File: config.mk
export PLATFORM = asap7
export DESIGN_NAME = fpu_ctx_seq_flat
export DESIGN_NICKNAME = d
export VERILOG_FILES = /design/src/rtl/fpu_ctx_seq_if.sv /design/src/rtl/fpu_ctx_seq.sv /design/src/flat_wrapper.sv
export SDC_FILE = /design/constraint.sdc
export NUM_CORES = 1
export LEC_CHECK = 0
export ABC_AREA = 0
export BUFFER_PORTS_ARGS = -buffer_cell BUFx4_ASAP7_75t_R
export CORE_ASPECT_RATIO = 0.75
export CORE_UTILIZATION = 44
export CORNER = TC
export CTS_BUF_LIST = BUFx4_ASAP7_75t_R BUFx8_ASAP7_75t_R BUFx16f_ASAP7_75t_R
export DETAILED_ROUTE_END_ITERATION = 16
export MAX_ROUTING_LAYER = M5
export PLACE_DENSITY_LB_ADDON = 0.1
export SLEW_MARGIN = 20
export SYNTH_ARGS = -nofsm -noshare
export SYNTH_HDL_FRONTEND = slang
export SYNTH_SLANG_ARGS = --single-unit
File: constraint.sdc
# times in ps, capacitances in fF
create_clock -name clk -period 910 [get_ports clk]
set_clock_uncertainty 10 [all_clocks]
set_input_delay 227.5 -clock clk [delete_from_list [all_inputs] [get_ports clk]]
set_output_delay 227.5 -clock clk [all_outputs]
set_load 5 [all_outputs]
File: src/rtl/fpu_ctx_seq_if.sv
// FU configuration bus driven by the context sequencer: crossbar-1 select
// and instruction word at issue time, crossbar-2 select after the FU latency.
interface fpu_ctx_seq_if #(
  parameter int INST_WIDTH      = 64,
  parameter int NUM_OUTPUTS_CB1 = 16,
  parameter int CW1             = 4,
  parameter int NUM_OUTPUTS_CB2 = 4,
  parameter int CW2             = 4
);
  logic [NUM_OUTPUTS_CB1*CW1-1:0] config_cb1_o;
  logic                           cb1_en_o;
  logic [INST_WIDTH-1:0]          config_all_o;
  logic [NUM_OUTPUTS_CB2*CW2-1:0] config_cb2_o;
  logic                           cb2_en_o;

  modport master (
    output config_cb1_o, cb1_en_o, config_all_o, config_cb2_o, cb2_en_o
  );

  modport slave (
    input config_cb1_o, cb1_en_o, config_all_o, config_cb2_o, cb2_en_o
  );
endinterface

File: src/rtl/fpu_ctx_seq.sv
// Context sequencer for a crossbar-fed FU: stores NUM_CTX configuration
// contexts, issues each one for rpt+1 cycles, optionally loops, and delays
// the crossbar-2 select and a data bypass to line up with the FU latency.
module fpu_ctx_seq #(
  parameter int DATA_WIDTH      = 32,
  parameter int INST_WIDTH      = 64,
  parameter int NUM_INPUTS_CB1  = 14,
  parameter int NUM_OUTPUTS_CB1 = 16,
  parameter int NUM_INPUTS_CB2  = 9,
  parameter int NUM_OUTPUTS_CB2 = 4,
  parameter int NUM_CTX         = 4,
  parameter int FU_LATENCY      = 2,
  parameter int CNT_WIDTH       = 8,
  localparam int CW1 = $clog2(NUM_INPUTS_CB1),
  localparam int CW2 = $clog2(NUM_INPUTS_CB2),
  localparam int AW  = $clog2(NUM_CTX)
) (
  input  logic                           clk,
  input  logic                           rst,
  // context memory write port
  input  logic                           cfg_we,
  input  logic [AW-1:0]                  cfg_addr,
  input  logic [NUM_OUTPUTS_CB1*CW1-1:0] cfg_cb1_i,
  input  logic [NUM_OUTPUTS_CB2*CW2-1:0] cfg_cb2_i,
  input  logic [INST_WIDTH-1:0]          cfg_inst_i,
  input  logic [CNT_WIDTH-1:0]           cfg_rpt_i,
  // run control
  input  logic                           start_i,
  input  logic                           stop_i,
  input  logic [AW-1:0]                  last_ctx_i,
  input  logic                           loop_i,
  // FU configuration bus
  fpu_ctx_seq_if.master                  fu,
  // status
  output logic                           busy_o,
  output logic                           done_o,
  output logic [AW-1:0]                  ctx_o,
  output logic                           cfg_err_o,
  // latency-matched data bypass
  input  logic [DATA_WIDTH-1:0]          data_bypass_i,
  input  logic                           data_bypass_valid_i,
  output logic [DATA_WIDTH-1:0]          data_bypass_o,
  output logic                           data_bypass_valid_o
);

  localparam int C1W = NUM_OUTPUTS_CB1 * CW1;
  localparam int C2W = NUM_OUTPUTS_CB2 * CW2;
  localparam int DCW = $clog2(FU_LATENCY + 1);

  typedef enum logic [1:0] {IDLE, RUN, DRAIN} state_t;

  // Context memory
  logic [C1W-1:0]        mem_cb1  [NUM_CTX];
  logic [C2W-1:0]        mem_cb2  [NUM_CTX];
  logic [INST_WIDTH-1:0] mem_inst [NUM_CTX];
  logic [CNT_WIDTH-1:0]  mem_rpt  [NUM_CTX];

  // Sequencer state
  state_t               state;
  logic [AW-1:0]        ctx;
  logic [AW-1:0]        ctx_inc;
  logic [AW-1:0]        last;
  logic                 loop_q;
  logic [CNT_WIDTH-1:0] cnt;
  logic [DCW-1:0]       drain_cnt;

  // Registered issue-side outputs
  logic                  cb1_en_q;
  logic [C1W-1:0]        cb1_sel_q;
  logic [INST_WIDTH-1:0] inst_q;
  logic [C2W-1:0]        cb2_sel_q;

  // Delay lines: {enable, cb2 select} and {valid, data}
  logic [C2W:0]        cb2_pipe [FU_LATENCY];
  logic [DATA_WIDTH:0] byp_pipe [FU_LATENCY+1];

  assign ctx_inc = ctx + AW'(1);
  assign ctx_o   = ctx;

  // Out-of-range final-context requests run up to the last stored context.
  function automatic logic [AW-1:0] clamp_last(input logic [AW-1:0] v);
    int unsigned vi;
    vi = v;
    return (vi >= NUM_CTX) ? AW'(NUM_CTX - 1) : v;
  endfunction

  // Context memory writes, accepted only while the sequencer is idle.
  always_ff @(posedge clk) begin
    if (rst) begin
      // NOTE: the memory is cleared on reset because a run issued straight
      // after reset must present all-zero configurations, not stale ones.
      for (int i = 0; i < NUM_CTX; i++) begin
        mem_cb1[i]  <= '0;
        mem_cb2[i]  <= '0;
        mem_inst[i] <= '0;
        mem_rpt[i]  <= '0;
      end
    end else if (cfg_we && !busy_o) begin
      mem_cb1[cfg_addr]  <= cfg_cb1_i;
      mem_cb2[cfg_addr]  <= cfg_cb2_i;
      mem_inst[cfg_addr] <= cfg_inst_i;
      mem_rpt[cfg_addr]  <= cfg_rpt_i;
    end
  end

  // IDLE/RUN/DRAIN sequencer with registered issue outputs and status.
  always_ff @(posedge clk) begin
    // NOTE: every register here is assigned with <= so all branches see the
    // pre-edge values of state, ctx and cnt; blocking = would leak updates
    // between branches and break the issue timing.
    if (rst) begin
      state     <= IDLE;
      ctx       <= '0;
      cnt       <= '0;
      last      <= '0;
      loop_q    <= 1'b0;
      drain_cnt <= '0;
      busy_o    <= 1'b0;
      done_o    <= 1'b0;
      cfg_err_o <= 1'b0;
      cb1_en_q  <= 1'b0;
      cb1_sel_q <= '0;
      inst_q    <= '0;
      cb2_sel_q <= '0;
    end else begin
      done_o <= 1'b0;
      if (cfg_we && busy_o) cfg_err_o <= 1'b1;

      case (state)
        IDLE: begin
          // start uses the pre-edge contents of context 0 if a write lands
          // on the same edge
          if (start_i) begin
            state     <= RUN;
            busy_o    <= 1'b1;
            cfg_err_o <= 1'b0;
            ctx       <= '0;
            cnt       <= mem_rpt[0];
            last      <= clamp_last(last_ctx_i);
            loop_q    <= loop_i;
            cb1_en_q  <= 1'b1;
            cb1_sel_q <= mem_cb1[0];
            inst_q    <= mem_inst[0];
            cb2_sel_q <= mem_cb2[0];
          end
        end

        RUN: begin
          if (stop_i || (cnt == '0 && ctx == last && !loop_q)) begin
            state     <= DRAIN;
            cb1_en_q  <= 1'b0;
            drain_cnt <= DCW'(FU_LATENCY - 1);
            done_o    <= 1'(FU_LATENCY == 1);
          end else if (cnt == '0) begin
            if (ctx < last) begin
              ctx       <= ctx_inc;
              cnt       <= mem_rpt[ctx_inc];
              cb1_sel_q <= mem_cb1[ctx_inc];
              inst_q    <= mem_inst[ctx_inc];
              cb2_sel_q <= mem_cb2[ctx_inc];
            end else begin
              ctx       <= '0;
              cnt       <= mem_rpt[0];
              cb1_sel_q <= mem_cb1[0];
              inst_q    <= mem_inst[0];
              cb2_sel_q <= mem_cb2[0];
            end
          end else begin
            cnt <= cnt - CNT_WIDTH'(1);
          end
        end

        DRAIN: begin
          if (drain_cnt == '0) begin
            state  <= IDLE;
            busy_o <= 1'b0;
          end else begin
            drain_cnt <= drain_cnt - DCW'(1);
            done_o    <= (drain_cnt == DCW'(1));
          end
        end

        default: begin
          state  <= IDLE;
          busy_o <= 1'b0;
        end
      endcase
    end
  end

  // Crossbar-2 delay line: an issue reappears FU_LATENCY cycles later.
  always_ff @(posedge clk) begin
    if (rst) begin
      for (int i = 0; i < FU_LATENCY; i++) cb2_pipe[i] <= '0;
    end else begin
      cb2_pipe[0] <= {cb1_en_q, cb2_sel_q};
      for (int i = 1; i < FU_LATENCY; i++) cb2_pipe[i] <= cb2_pipe[i-1];
    end
  end

  // Data bypass: free-running FU_LATENCY+1 stage pipeline.
  always_ff @(posedge clk) begin
    if (rst) begin
      for (int i = 0; i <= FU_LATENCY; i++) byp_pipe[i] <= '0;
    end else begin
      byp_pipe[0] <= {data_bypass_valid_i, data_bypass_i};
      for (int i = 1; i <= FU_LATENCY; i++) byp_pipe[i] <= byp_pipe[i-1];
    end
  end

  assign fu.cb1_en_o     = cb1_en_q;
  assign fu.config_cb1_o = cb1_sel_q;
  assign fu.config_all_o = inst_q;
  assign fu.cb2_en_o     = cb2_pipe[FU_LATENCY-1][C2W];
  assign fu.config_cb2_o = cb2_pipe[FU_LATENCY-1][C2W-1:0];

  assign data_bypass_valid_o = byp_pipe[FU_LATENCY][DATA_WIDTH];
  assign data_bypass_o       = byp_pipe[FU_LATENCY][DATA_WIDTH-1:0];

endmodule

File: src/flat_wrapper.sv
// flat-port wrapper written by rule: the top's interface ports become plain ports
module fpu_ctx_seq_flat 
#(
  parameter int DATA_WIDTH      = 32,
  parameter int INST_WIDTH      = 64,
  parameter int NUM_INPUTS_CB1  = 14,
  parameter int NUM_OUTPUTS_CB1 = 16,
  parameter int NUM_INPUTS_CB2  = 9,
  parameter int NUM_OUTPUTS_CB2 = 4,
  parameter int NUM_CTX         = 4,
  parameter int FU_LATENCY      = 2,
  parameter int CNT_WIDTH       = 8,
  localparam int CW1 = $clog2(NUM_INPUTS_CB1),
  localparam int CW2 = $clog2(NUM_INPUTS_CB2),
  localparam int AW  = $clog2(NUM_CTX)
)
  (clk, rst, cfg_we, cfg_addr, cfg_cb1_i, cfg_cb2_i, cfg_inst_i, cfg_rpt_i, start_i, stop_i, last_ctx_i, loop_i, busy_o, done_o, ctx_o, cfg_err_o, data_bypass_i, data_bypass_valid_i, data_bypass_o, data_bypass_valid_o, fu_config_cb1_o, fu_cb1_en_o, fu_config_all_o, fu_config_cb2_o, fu_cb2_en_o);
  fpu_ctx_seq_if #(.INST_WIDTH(INST_WIDTH), .NUM_OUTPUTS_CB1(NUM_OUTPUTS_CB1), .CW1(($clog2(NUM_INPUTS_CB1))), .NUM_OUTPUTS_CB2(NUM_OUTPUTS_CB2), .CW2(($clog2(NUM_INPUTS_CB2)))) fu_i ();
  input  logic clk;
  input  logic rst;
  input  logic cfg_we;
  input  logic [AW-1:0] cfg_addr;
  input  logic [NUM_OUTPUTS_CB1*CW1-1:0] cfg_cb1_i;
  input  logic [NUM_OUTPUTS_CB2*CW2-1:0] cfg_cb2_i;
  input  logic [INST_WIDTH-1:0] cfg_inst_i;
  input  logic [CNT_WIDTH-1:0] cfg_rpt_i;
  input  logic start_i;
  input  logic stop_i;
  input  logic [AW-1:0] last_ctx_i;
  input  logic loop_i;
  output logic busy_o;
  output logic done_o;
  output logic [AW-1:0] ctx_o;
  output logic cfg_err_o;
  input  logic [DATA_WIDTH-1:0] data_bypass_i;
  input  logic data_bypass_valid_i;
  output logic [DATA_WIDTH-1:0] data_bypass_o;
  output logic data_bypass_valid_o;
  output wire logic [$bits(fu_i.config_cb1_o)-1:0] fu_config_cb1_o;
  output wire logic [$bits(fu_i.cb1_en_o)-1:0] fu_cb1_en_o;
  output wire logic [$bits(fu_i.config_all_o)-1:0] fu_config_all_o;
  output wire logic [$bits(fu_i.config_cb2_o)-1:0] fu_config_cb2_o;
  output wire logic [$bits(fu_i.cb2_en_o)-1:0] fu_cb2_en_o;
  assign fu_config_cb1_o = fu_i.config_cb1_o;
  assign fu_cb1_en_o = fu_i.cb1_en_o;
  assign fu_config_all_o = fu_i.config_all_o;
  assign fu_config_cb2_o = fu_i.config_cb2_o;
  assign fu_cb2_en_o = fu_i.cb2_en_o;
  fpu_ctx_seq #(.DATA_WIDTH(DATA_WIDTH), .INST_WIDTH(INST_WIDTH), .NUM_INPUTS_CB1(NUM_INPUTS_CB1), .NUM_OUTPUTS_CB1(NUM_OUTPUTS_CB1), .NUM_INPUTS_CB2(NUM_INPUTS_CB2), .NUM_OUTPUTS_CB2(NUM_OUTPUTS_CB2), .NUM_CTX(NUM_CTX), .FU_LATENCY(FU_LATENCY), .CNT_WIDTH(CNT_WIDTH)) u_core (.clk(clk), .rst(rst), .cfg_we(cfg_we), .cfg_addr(cfg_addr), .cfg_cb1_i(cfg_cb1_i), .cfg_cb2_i(cfg_cb2_i), .cfg_inst_i(cfg_inst_i), .cfg_rpt_i(cfg_rpt_i), .start_i(start_i), .stop_i(stop_i), .last_ctx_i(last_ctx_i), .loop_i(loop_i), .fu(fu_i), .busy_o(busy_o), .done_o(done_o), .ctx_o(ctx_o), .cfg_err_o(cfg_err_o), .data_bypass_i(data_bypass_i), .data_bypass_valid_i(data_bypass_valid_i), .data_bypass_o(data_bypass_o), .data_bypass_valid_o(data_bypass_valid_o));
endmodule
After elaboration in Yosys (flattened, before gate mapping). Memory sizes are Yosys's and may differ from the RTL's. Cells that the tools add are included.

Register bits: 165. Word-level logic and storage cells: 127. Memories kept: 6. Bits in read-only memories: 0. Bits in latches: 0. Memory bits (writable): 741. Output and inout bits: 184.

Memories: u_core.mem_cb1 (words 4, bits a word 64, rd ports 2, clocked after Yosys merged registers in 0, wr ports 4, line fpu_ctx_seq.sv:53) `logic [C1W-1:0] mem_cb1 [NUM_CTX];`; u_core.mem_inst (words 4, bits a word 64, rd ports 2, clocked after Yosys merged registers in 0, wr ports 4, line fpu_ctx_seq.sv:55) `logic [INST_WIDTH-1:0] mem_inst [NUM_CTX];`; u_core.byp_pipe (words 3, bits a word 33, rd ports 3, clocked after Yosys merged registers in 0, wr ports 3, line fpu_ctx_seq.sv:75) `logic [DATA_WIDTH:0] byp_pipe [FU_LATENCY+1];`; u_core.mem_cb2 (words 4, bits a word 16, rd ports 2, clocked after Yosys merged registers in 0, wr ports 4, line fpu_ctx_seq.sv:54) `logic [C2W-1:0] mem_cb2 [NUM_CTX];`; u_core.cb2_pipe (words 2, bits a word 17, rd ports 2, clocked after Yosys merged registers in 0, wr ports 2, line fpu_ctx_seq.sv:74) `logic [C2W:0] cb2_pipe [FU_LATENCY];`; u_core.mem_rpt (words 4, bits a word 8, rd ports 2, clocked after Yosys merged registers in 0, wr ports 4, line fpu_ctx_seq.sv:56) `logic [CNT_WIDTH-1:0] mem_rpt [NUM_CTX];`.

Reduce and logical (&&, ||, !) cells: 24. Multipliers: 0. Add/sub/neg operators: 3. Bitwise gates (word level): 7. Divide/modulo/power cells: 0. Muxes and demuxes: 63. $lt $le $gt $ge: 1. Shift-type cells: 0. Equality and inequality tests: 10.

Operator list (number): 2-to-1 mux 64 bit (10); case mux 64 bit (2 select lines) (2); OR reduction 64 bit (2); 2-to-1 mux 33 bit (3); 2-to-1 mux 16 bit (5); 2-to-1 mux 8 bit (5); 2-to-1 mux 17 bit (2); case mux 16 bit (2 select lines) (1); 2-to-1 mux 2 bit (13); 2-to-1 mux 1 bit (16); case mux 8 bit (2 select lines) (1); OR reduction 16 bit (1); AND reduction 3 bit (5); zero test 8 bit (1); case mux 2 bit (2 select lines) (2); OR reduction 8 bit (1); subtractor 8 x 1 -> 8 bit (second input constant) (1); != test 2 x 1 -> 1 bit (second input constant) (3); != test 2 bit (second input constant) (3); case mux 2 bit (3 select lines) (1); bitwise OR 1 bit (5); equality test 2 x 1 -> 1 bit (second input constant) (2); logical AND 1 bit (4); zero test 2 bit (2); other kinds (14) (17).

Longest topological paths before layout. Gate-level depths: netlist of run 1.

Word-level depth: 7. Gate-level depth with buffers: 10. Gate-level depth less buffers: 6.

Worst setup path before layout of run 1. No wires, ideal clock.

Kind: input to register. Start point: in rst. End point: mem u_core.mem_rpt[0][5]. Arrival: 424.5 ps. Path buffers: 4. Stages: 7. Path slack: 457.5 ps. Cells stage by stage: BUFx2 > OR4x1 > BUFx2 > BUFx2 > BUFx2 > OAI21x1 > OA21x2.

RTL lines: from (decl) (line flat_wrapper.sv:20) `input logic rst;`; to (decl) (line fpu_ctx_seq.sv:56).

Worst setup path after layout of run 1.
Start point: reg u_core.ctx[1] (netlist: u_core.ctx_o[1]). End point: out ctx_o[1].

RTL lines: from (decl) (line fpu_ctx_seq.sv:60) `logic [AW-1:0] ctx;`; from (signal assigned) (line fpu_ctx_seq.sv:156) `ctx <= ctx_inc;`; to (decl) (line flat_wrapper.sv:33) `output logic [AW-1:0] ctx_o;`.

No word-level cell between the ends.

==> results of run 1 <==
## worst min path at each step
stage	start	to	slack, ps	cells past startpoint
2_1_floorplan	u_core.byp_pipe[0][0]	u_core.byp_pipe[0][33]	39	1
3_3_place_gp	u_core.byp_pipe[0][36]	u_core.byp_pipe[0][69]	39	1
3_5_place_dp	u_core.byp_pipe[0][46]	u_core.byp_pipe[0][79]	39	1
4_1_cts	u_core.byp_pipe[0][62]	u_core.byp_pipe[0][95]	34	1
5_1_grt	u_core.byp_pipe[0][62]	u_core.byp_pipe[0][95]	35	1
6_report	u_core.byp_pipe[0][43]	u_core.byp_pipe[0][76]	33	1
## metal layers
metal  routed length, µm  global-route usage [%]  vias to the layer above
M5                   631                    3.27                        0
M1                     -                       -                    12900
M3                  5950                    21.9                     1646
M2                  4910                    24.2                    19600
M7                     0                       -                        -
M4                   793                    2.01                      373
M6                     0                       -                        0
## area by class of cell
| cell class | instances | area share, % |
|---|---|---|
| inverter | 218 | 1.65 |
| sequential | 906 | 45.3 |
| timing repair buffer | 433 | 8.59 |
| clock inverter | 19 | 0.230 |
| multi-input combinational | 2082 | 39.8 |
| tap | 278 | 1.39 |
| clock buffer | 63 | 3.05 |
## cell usage after synthesis, types with 2 or more instances
master,count,area [µm²]
AND4x1,3,0.306
OR4x1,3,0.306
NOR2x1,105,9.19
BUFx2,385,28.1
OA211x2,307,35.8
INVx1,217,9.49
DFFHQNx1,906,264
BUFx3,14,1.22
NAND2x1,297,26.0
AOI211x1,12,2.10
AO32x1,5,0.583
XNOR2x2,2,0.321
AO22x1,134,17.6
AND3x1,10,0.875
AND2x2,59,5.16
OA21x2,467,47.7
XOR2x2,2,0.321
OAI21x1,459,53.5
OR2x2,5,0.437
BUFx12f,7,1.84
OA222x2,133,23.3
AO221x1,16,2.33
AOI21x1,8,0.933
OR3x1,22,1.92
AO21x1,27,2.36
## cells by family (layout without fill, tap and decap cells)
logic type / Yosys count / after routing / synth area share, %
DFF: 906 / 906 / 49.2
buffers and inverters: 625 / 733 / 7.60
xor gates and xnor gates: 4 / 4 / 0.119
and+or+nand+nor: 507 / 507 / 8.30
AOI/OAI and AO/OA: 1571 / 1571 / 34.8
## per-stage QoR
stage               utilization (%)  instance area (µm²)  worst slack, ps  instances  hold slack [ps]
floorplan                         -                  537              458       3613             38.9
global placement               46.2                  558              319       3903             39.0
detailed placement             46.2                  558              308       3903             39.1
CTS                            47.8                  577              291       3985             33.5
global route                   48.3                  583              275       3999             34.8
finish                         48.3                  583              300       3999             33.0
## sequential cells by signal, summed over array words and instances, names as in the netlist, 2 cells and up
name,flops
u_core.mem_cb1,256
u_core.mem_inst,256
u_core.byp_pipe,99
u_core.fu.config_all_o,64
u_core.fu.config_cb1_o,64
u_core.mem_cb2,64
u_core.cb2_pipe,34
u_core.mem_rpt,32
u_core.cb2_sel_q,16
u_core.cnt,8
u_core.ctx_o,2
u_core.drain_cnt,2
u_core.last,2
u_core.state,2
## report_power, final
| part | internal (mW) | switching (mW) |
|---|---|---|
| clock | 0.418 | 0.408 |
| sequential | 1.30 | 0.0481 |
| combinational | 0.233 | 0.246 |
==> qor.yml, run 1 <==
synthCells: 3613
clk_pin_slew_ps: 17
setup_viol: 0
routed_wl_um: 12300
clk_path_buf_depth: 3
peakVddDrop_v: 0.00170
path_buf_inv: 2
drc_errors: 0
grt_max_degree: 153
layout_commonest_cell: "DFFHQNx1"
via_count: 34600
drtPass1Iterations: 6
cp.arrival_ps: 373
startpoint: "u_core.ctx_o[1]"
fill_cells: 5556
synth_cell_types: 33
cp.required_ps: 673
die_area_um2: 1370
hpwl_um: 7180
r2r_start: "u_core.ctx_o[1]"
cp_slowest_stage_delay_ps: 105
setup_tns_ps: 0
seq_area_um2: 264
worstMarginPinSlew_ps: 289
maxCapViolations: 0
cts_resized: 0
leakage_nw: 565
die_w_um: 42.3
syn-cell-area_um2: 537
worstSetupPathType: "register to output pin"
syn_nets: 3808
postRouteAntennaNets: 0
avgSynthCellArea_um2: 0.149
startpoint_type: "register"
rsz0062_at_grt: "false"
final_cell_mix: "DFFHQNx1, OA21x2, OAI21x1"
row_count: 111
ios: 379
crit_path_max_fanout: 50
ys_ff_latch: 906
r2r_slack_ps: 308
nNetsFinal: 3883
async_flop_share_pct: 0
gp_congestion: 0.583
cts_root_buf: "BUFx8"
pwr_density_cell_nw_per_um2: 4550
crit_family: "buffers and inverters"
cp_cell_sequence: "INVx3, BUFx4"
cts-buffers-inserted: 47
fin_crit_sh_pct: 67.1
insertedDiodeCount: 0
tritoncts: "done"
die_y_um: 32.3
setup.worst_path.end: "ctx_o[1]"
slowest_stage: "DFFHQNx1"
max_freq_mhz: 1640
layout-drive-gt1-share_pct: 40.2
p_total_mw: 2.65
end_kind: "output pin"
viasPerCell: 8.65
drtIter0Drc: 731
io_buffers: 378
wl_per_cell_um: 3.07
hold_class: "register to register"
r2r-end: "u_core.cnt[1]"
overflow: 0
clock_latency_ps: 106
ctsHoldBuffers: 0
path_depth: 2
yosys_warnings: 2
htreeDepth: 2
grt.total_usage_pct: 13.7
cts.sinks: 906
area_growth_pct: 8.61
final-hold-violation-count: 0
ys_seq_area_share_pct: 49.2
multiInputGateArea_um2: 232
start_util_pct: 44.5
grt_pass1_vias: 32600
fin_crit_ps: 610
coreArea_um2: 1210
post_cts.repair.setup_buffers: 0
relSlewSlack_pct: 9.73
grt_pass1_wl_um: 18600
status: "finished clean"
ff2ff_path_depth: 8
drv_slew: 0
ys.flop_type: "DFFHQNx1"
No activity file was read; power rests on OpenSTA's default activity.
==> run 2, diff against run 1 <==
- ABC_AREA: 0 -> 1
- clock period: 910 -> 580 ps (I/O delays scaled with it)
==> qor.yml, run 2 <==
drc_errors: 0  # unchanged
ys_seq_area_share_pct: 41.9  # was 49.2%
fin_crit_ps: 483
fill_cells: 7410  # was 5556
nNetsFinal: 5254  # was 3883
m4WireLength_um: 1080  # was 793 µm
worstMarginPinSlew_ps: 484  # was 289 ps
grt_pass1_wl_um: 22700  # was 18600 µm
routed_wl_um: 15400  # was 12300 µm
final_cell_mix: "DFFHQNx1, NOR2x1, INVx1"  # was DFFHQNx1, OA21x2, OAI21x1
start_util_pct: 44.2  # was 44.5%
p_total_mw: 4.04  # was 2.65 mW
drtPass1Iterations: 6  # unchanged
crit_path_max_fanout: 88  # was 50
largestRegisters: "u_core.mem_cb1: 256 flops, u_core.mem_inst: 256 flops, u_core.byp_pipe: 99 flops"  # unchanged
avgSynthCellArea_um2: 0.125  # was 0.149 µm²
cts_root_buf: "BUFx16f"  # was BUFx8
postRouteAntennaNets: 0  # unchanged
pwr_density_cell_nw_per_um2: 5950  # was 4550 nW/µm²
end_kind: "register"  # was output pin
m2_length_um: 6640  # was 4910 µm
hpwl_um: 8940  # was 7180 µm
p_comb_share_pct: 14.4  # was 18.1%
synthTopCellsByArea: "DFFHQNx1, NOR2x1, AO32x1, OAI21x1, INVx1"  # was DFFHQNx1, OAI21x1, OA21x2, OA211x2, BUFx2
worstSetupPathType: "register to register"  # was register to output pin
post_cts.repair.setup_buffers: 0  # unchanged
drv_slew: 69  # was 0
synth_cell_types: 30  # was 33
coreArea_um2: 1430  # was 1210 µm²
ys_ff_latch: 906  # unchanged
wl_per_cell_um: 2.85  # was 3.07 µm
area_growth_pct: 7.63  # was 8.61%
p_switching_mw: 1.12  # was 0.701 mW
ios: 379  # unchanged
grt_max_degree: 198  # was 153
place_area_um2: 652  # was 558 µm²
synth_top_area_share_pct: 41.9  # was 49.2%
syn_nets: 5224  # was 3808
via_count: 43100  # was 34600
die_y_um: 34.8  # was 32.3 µm
clock_latency_ps: 90  # was 106 ps
crit_top_cell: "NOR2x1"
die_w_um: 45.7  # was 42.3 µm
clk_pin_slew_ps: 23  # was 17 ps
sw_frac_of_total_pct: 27.6  # was 26.4%
synth_most_common_cell: "DFFHQNx1"  # unchanged
power_frac_seq_pct: 49.4  # was 50.8%
violations: "slew limit"
layout_commonest_cell: "DFFHQNx1"  # unchanged
hold_class: "register to register"  # unchanged
gp_congestion: 0.582  # was 0.583
die_area_um2: 1590  # was 1370 µm²
cts_resized: 0  # unchanged
cp.arrival_ps: 546  # was 373 ps
maxCapViolations: 0  # unchanged
yosysTopAreaCell: "DFFHQNx1"  # unchanged
cts-buffers-inserted: 50  # was 47
grt.total_usage_pct: 14.7  # was 13.7%
row_count: 121  # was 111
leakage_nw: 638  # was 565 nW
ys.flop_type: "DFFHQNx1"  # unchanged
viasPerCell: 7.99  # was 8.65
clockPowerShare_pct: 36.2  # was 31.1%
clk_path_buf_depth: 3  # unchanged
fin_crit_sh_pct: 83.2
setup_viol: 0  # unchanged
ys_top_cells_by_count: "DFFHQNx1, NOR2x1, INVx1"  # was DFFHQNx1, OA21x2, OAI21x1
cp_slowest_stage_delay_ps: 94  # was 105 ps
htreeDepth: 2  # unchanged
max_freq_mhz: 2070
insertedDiodeCount: 0  # unchanged
power.internal_mw: 2.92  # was 1.95 mW
fin_area_um2: 679  # was 583 µm²
layout-drive-gt1-share_pct: 18.0  # was 40.2%
slowest_stage: "DFFHQNx3"  # was DFFHQNx1
ctsHoldBuffers: 0  # unchanged
startpoint_type: "register"  # unchanged
drtIter0Drc: 849  # was 731
overflow: 0  # unchanged
setup_tns_ps: 0  # unchanged
relSlewSlack_pct: -51.2  # was 9.73%
tritoncts: "done"  # unchanged
rsz0062_at_grt: "false"  # unchanged
final-hold-violation-count: 0  # unchanged
cp_cell_sequence: "BUFx6f, BUFx10, NOR2x1, OA21x2, NOR2x1, OAI21x1, NAND3x1, AOI21x1"  # was INVx3, BUFx4
route.m3.wl_um: 7150  # was 5950 µm
yosys_warnings: 2  # unchanged
async_flop_share_pct: 0  # unchanged
cts.sinks: 906  # unchanged
syn-cell-area_um2: 631  # was 537 µm²
status: "finished with violations"  # was finished clean
cp.required_ps: 644  # was 673 ps
grt_pass1_vias: 37800  # was 32600
synthCells: 5029  # was 3613
peakVddDrop_v: 0.00386  # was 0.00170 V
io_buffers: 378  # unchanged
-- run 2: cell count changes after synthesis, sizes merged, moves of 148 or more --
cell | before | now
AO32 | 5 | 457
OA21 | 467 | 293
NOR2 | 106 | 862
NAND2 | 297 | 27
OA211 | 307 | 4
NAND3 | 0 | 148
INV | 218 | 832
AOI21 | 8 | 174
-- run 2: metal layers --
layer / global-route usage, % / vias to the layer above / part of all wire [%]
M1: - / 16700 / -
M2: 28.6 / 24200 / 43
M3: 22.0 / 1941 / 46
M4: 2.18 / 357 / 7.0
M5: 2.60 / 0 / 3.5
M6: - / 0 / 0
M7: - / - / 0
-- run 2: power by group through the flow --
stage / sequential, mW / combinational [mW] / clock (mW)
floorplan: 2.06 / 0.459 / 0
detailed placement: 2.06 / 0.576 / 0
global route: 1.99 / 0.611 / 1.53
finish: 2.00 / 0.583 / 1.46
global placement: 2.06 / 0.575 / 0
CTS: 2.00 / 0.577 / 1.48
-- run 2: per-stage QoR --
step | util (%) | std cells | hold WS, ps | setup slack [ps]
4_1_cts | 47.3 | 5394 | 32.6 | 109
2_1_floorplan | - | 5029 | 38.9 | 198
6_report | 47.6 | 5402 | 29.9 | 97.3
3_3_place_gp | 45.7 | 5302 | 38.9 | 102
3_5_place_dp | 45.7 | 5302 | 39.1 | 101
5_1_grt | 47.6 | 5402 | 34.7 | 97.0
-- run 2: final timing paths --
| check | endpoint | depth (start not counted) | startpoint | slack (ps) |
|---|---|---|---|---|
| max | u_core.fu.config_all_o[41] | 8 | u_core.ctx_o[0] | 97 |
| min | u_core.cb2_pipe[0][30] | 1 | u_core.cb2_pipe[0][13] | 30 |
| max reg2reg | u_core.fu.config_all_o[41] | 8 | u_core.ctx_o[0] | 97 |
| min reg2reg | u_core.cb2_pipe[0][30] | 1 | u_core.cb2_pipe[0][13] | 30 |
-- run 2: critical path: cells and delay by family (launching register included) --
kind,cells,cell delay [ps]
buffers and inverters,2,138
flip-flops,1,94
AND/OR/NAND/NOR,3,70
AO/OA/AOI/OAI,3,60
-- run 2: layout make-up --
type,count,area [µm²],area share [%]
Tap cell,303,8.84,1.30
Multi-Input combinational cell,2799,293,43.1
Sequential cell,906,264,38.9
Clock buffer,73,21.2,3.12
Timing Repair Buffer,470,53.0,7.81
Clock inverter,19,1.88,0.277
Inverter,832,36.9,5.44
-- run 2: cell families after synthesis --
| logic type | count (synthesis) | synth area share (%) |
|---|---|---|
| XOR/XNOR | 5 | 0.127 |
| flip-flops | 906 | 41.9 |
| AND/OR/NAND/NOR | 1238 | 18.9 |
| AO/OA/AOI/OAI | 1556 | 27.4 |
| buffers and inverters | 1324 | 11.7 |
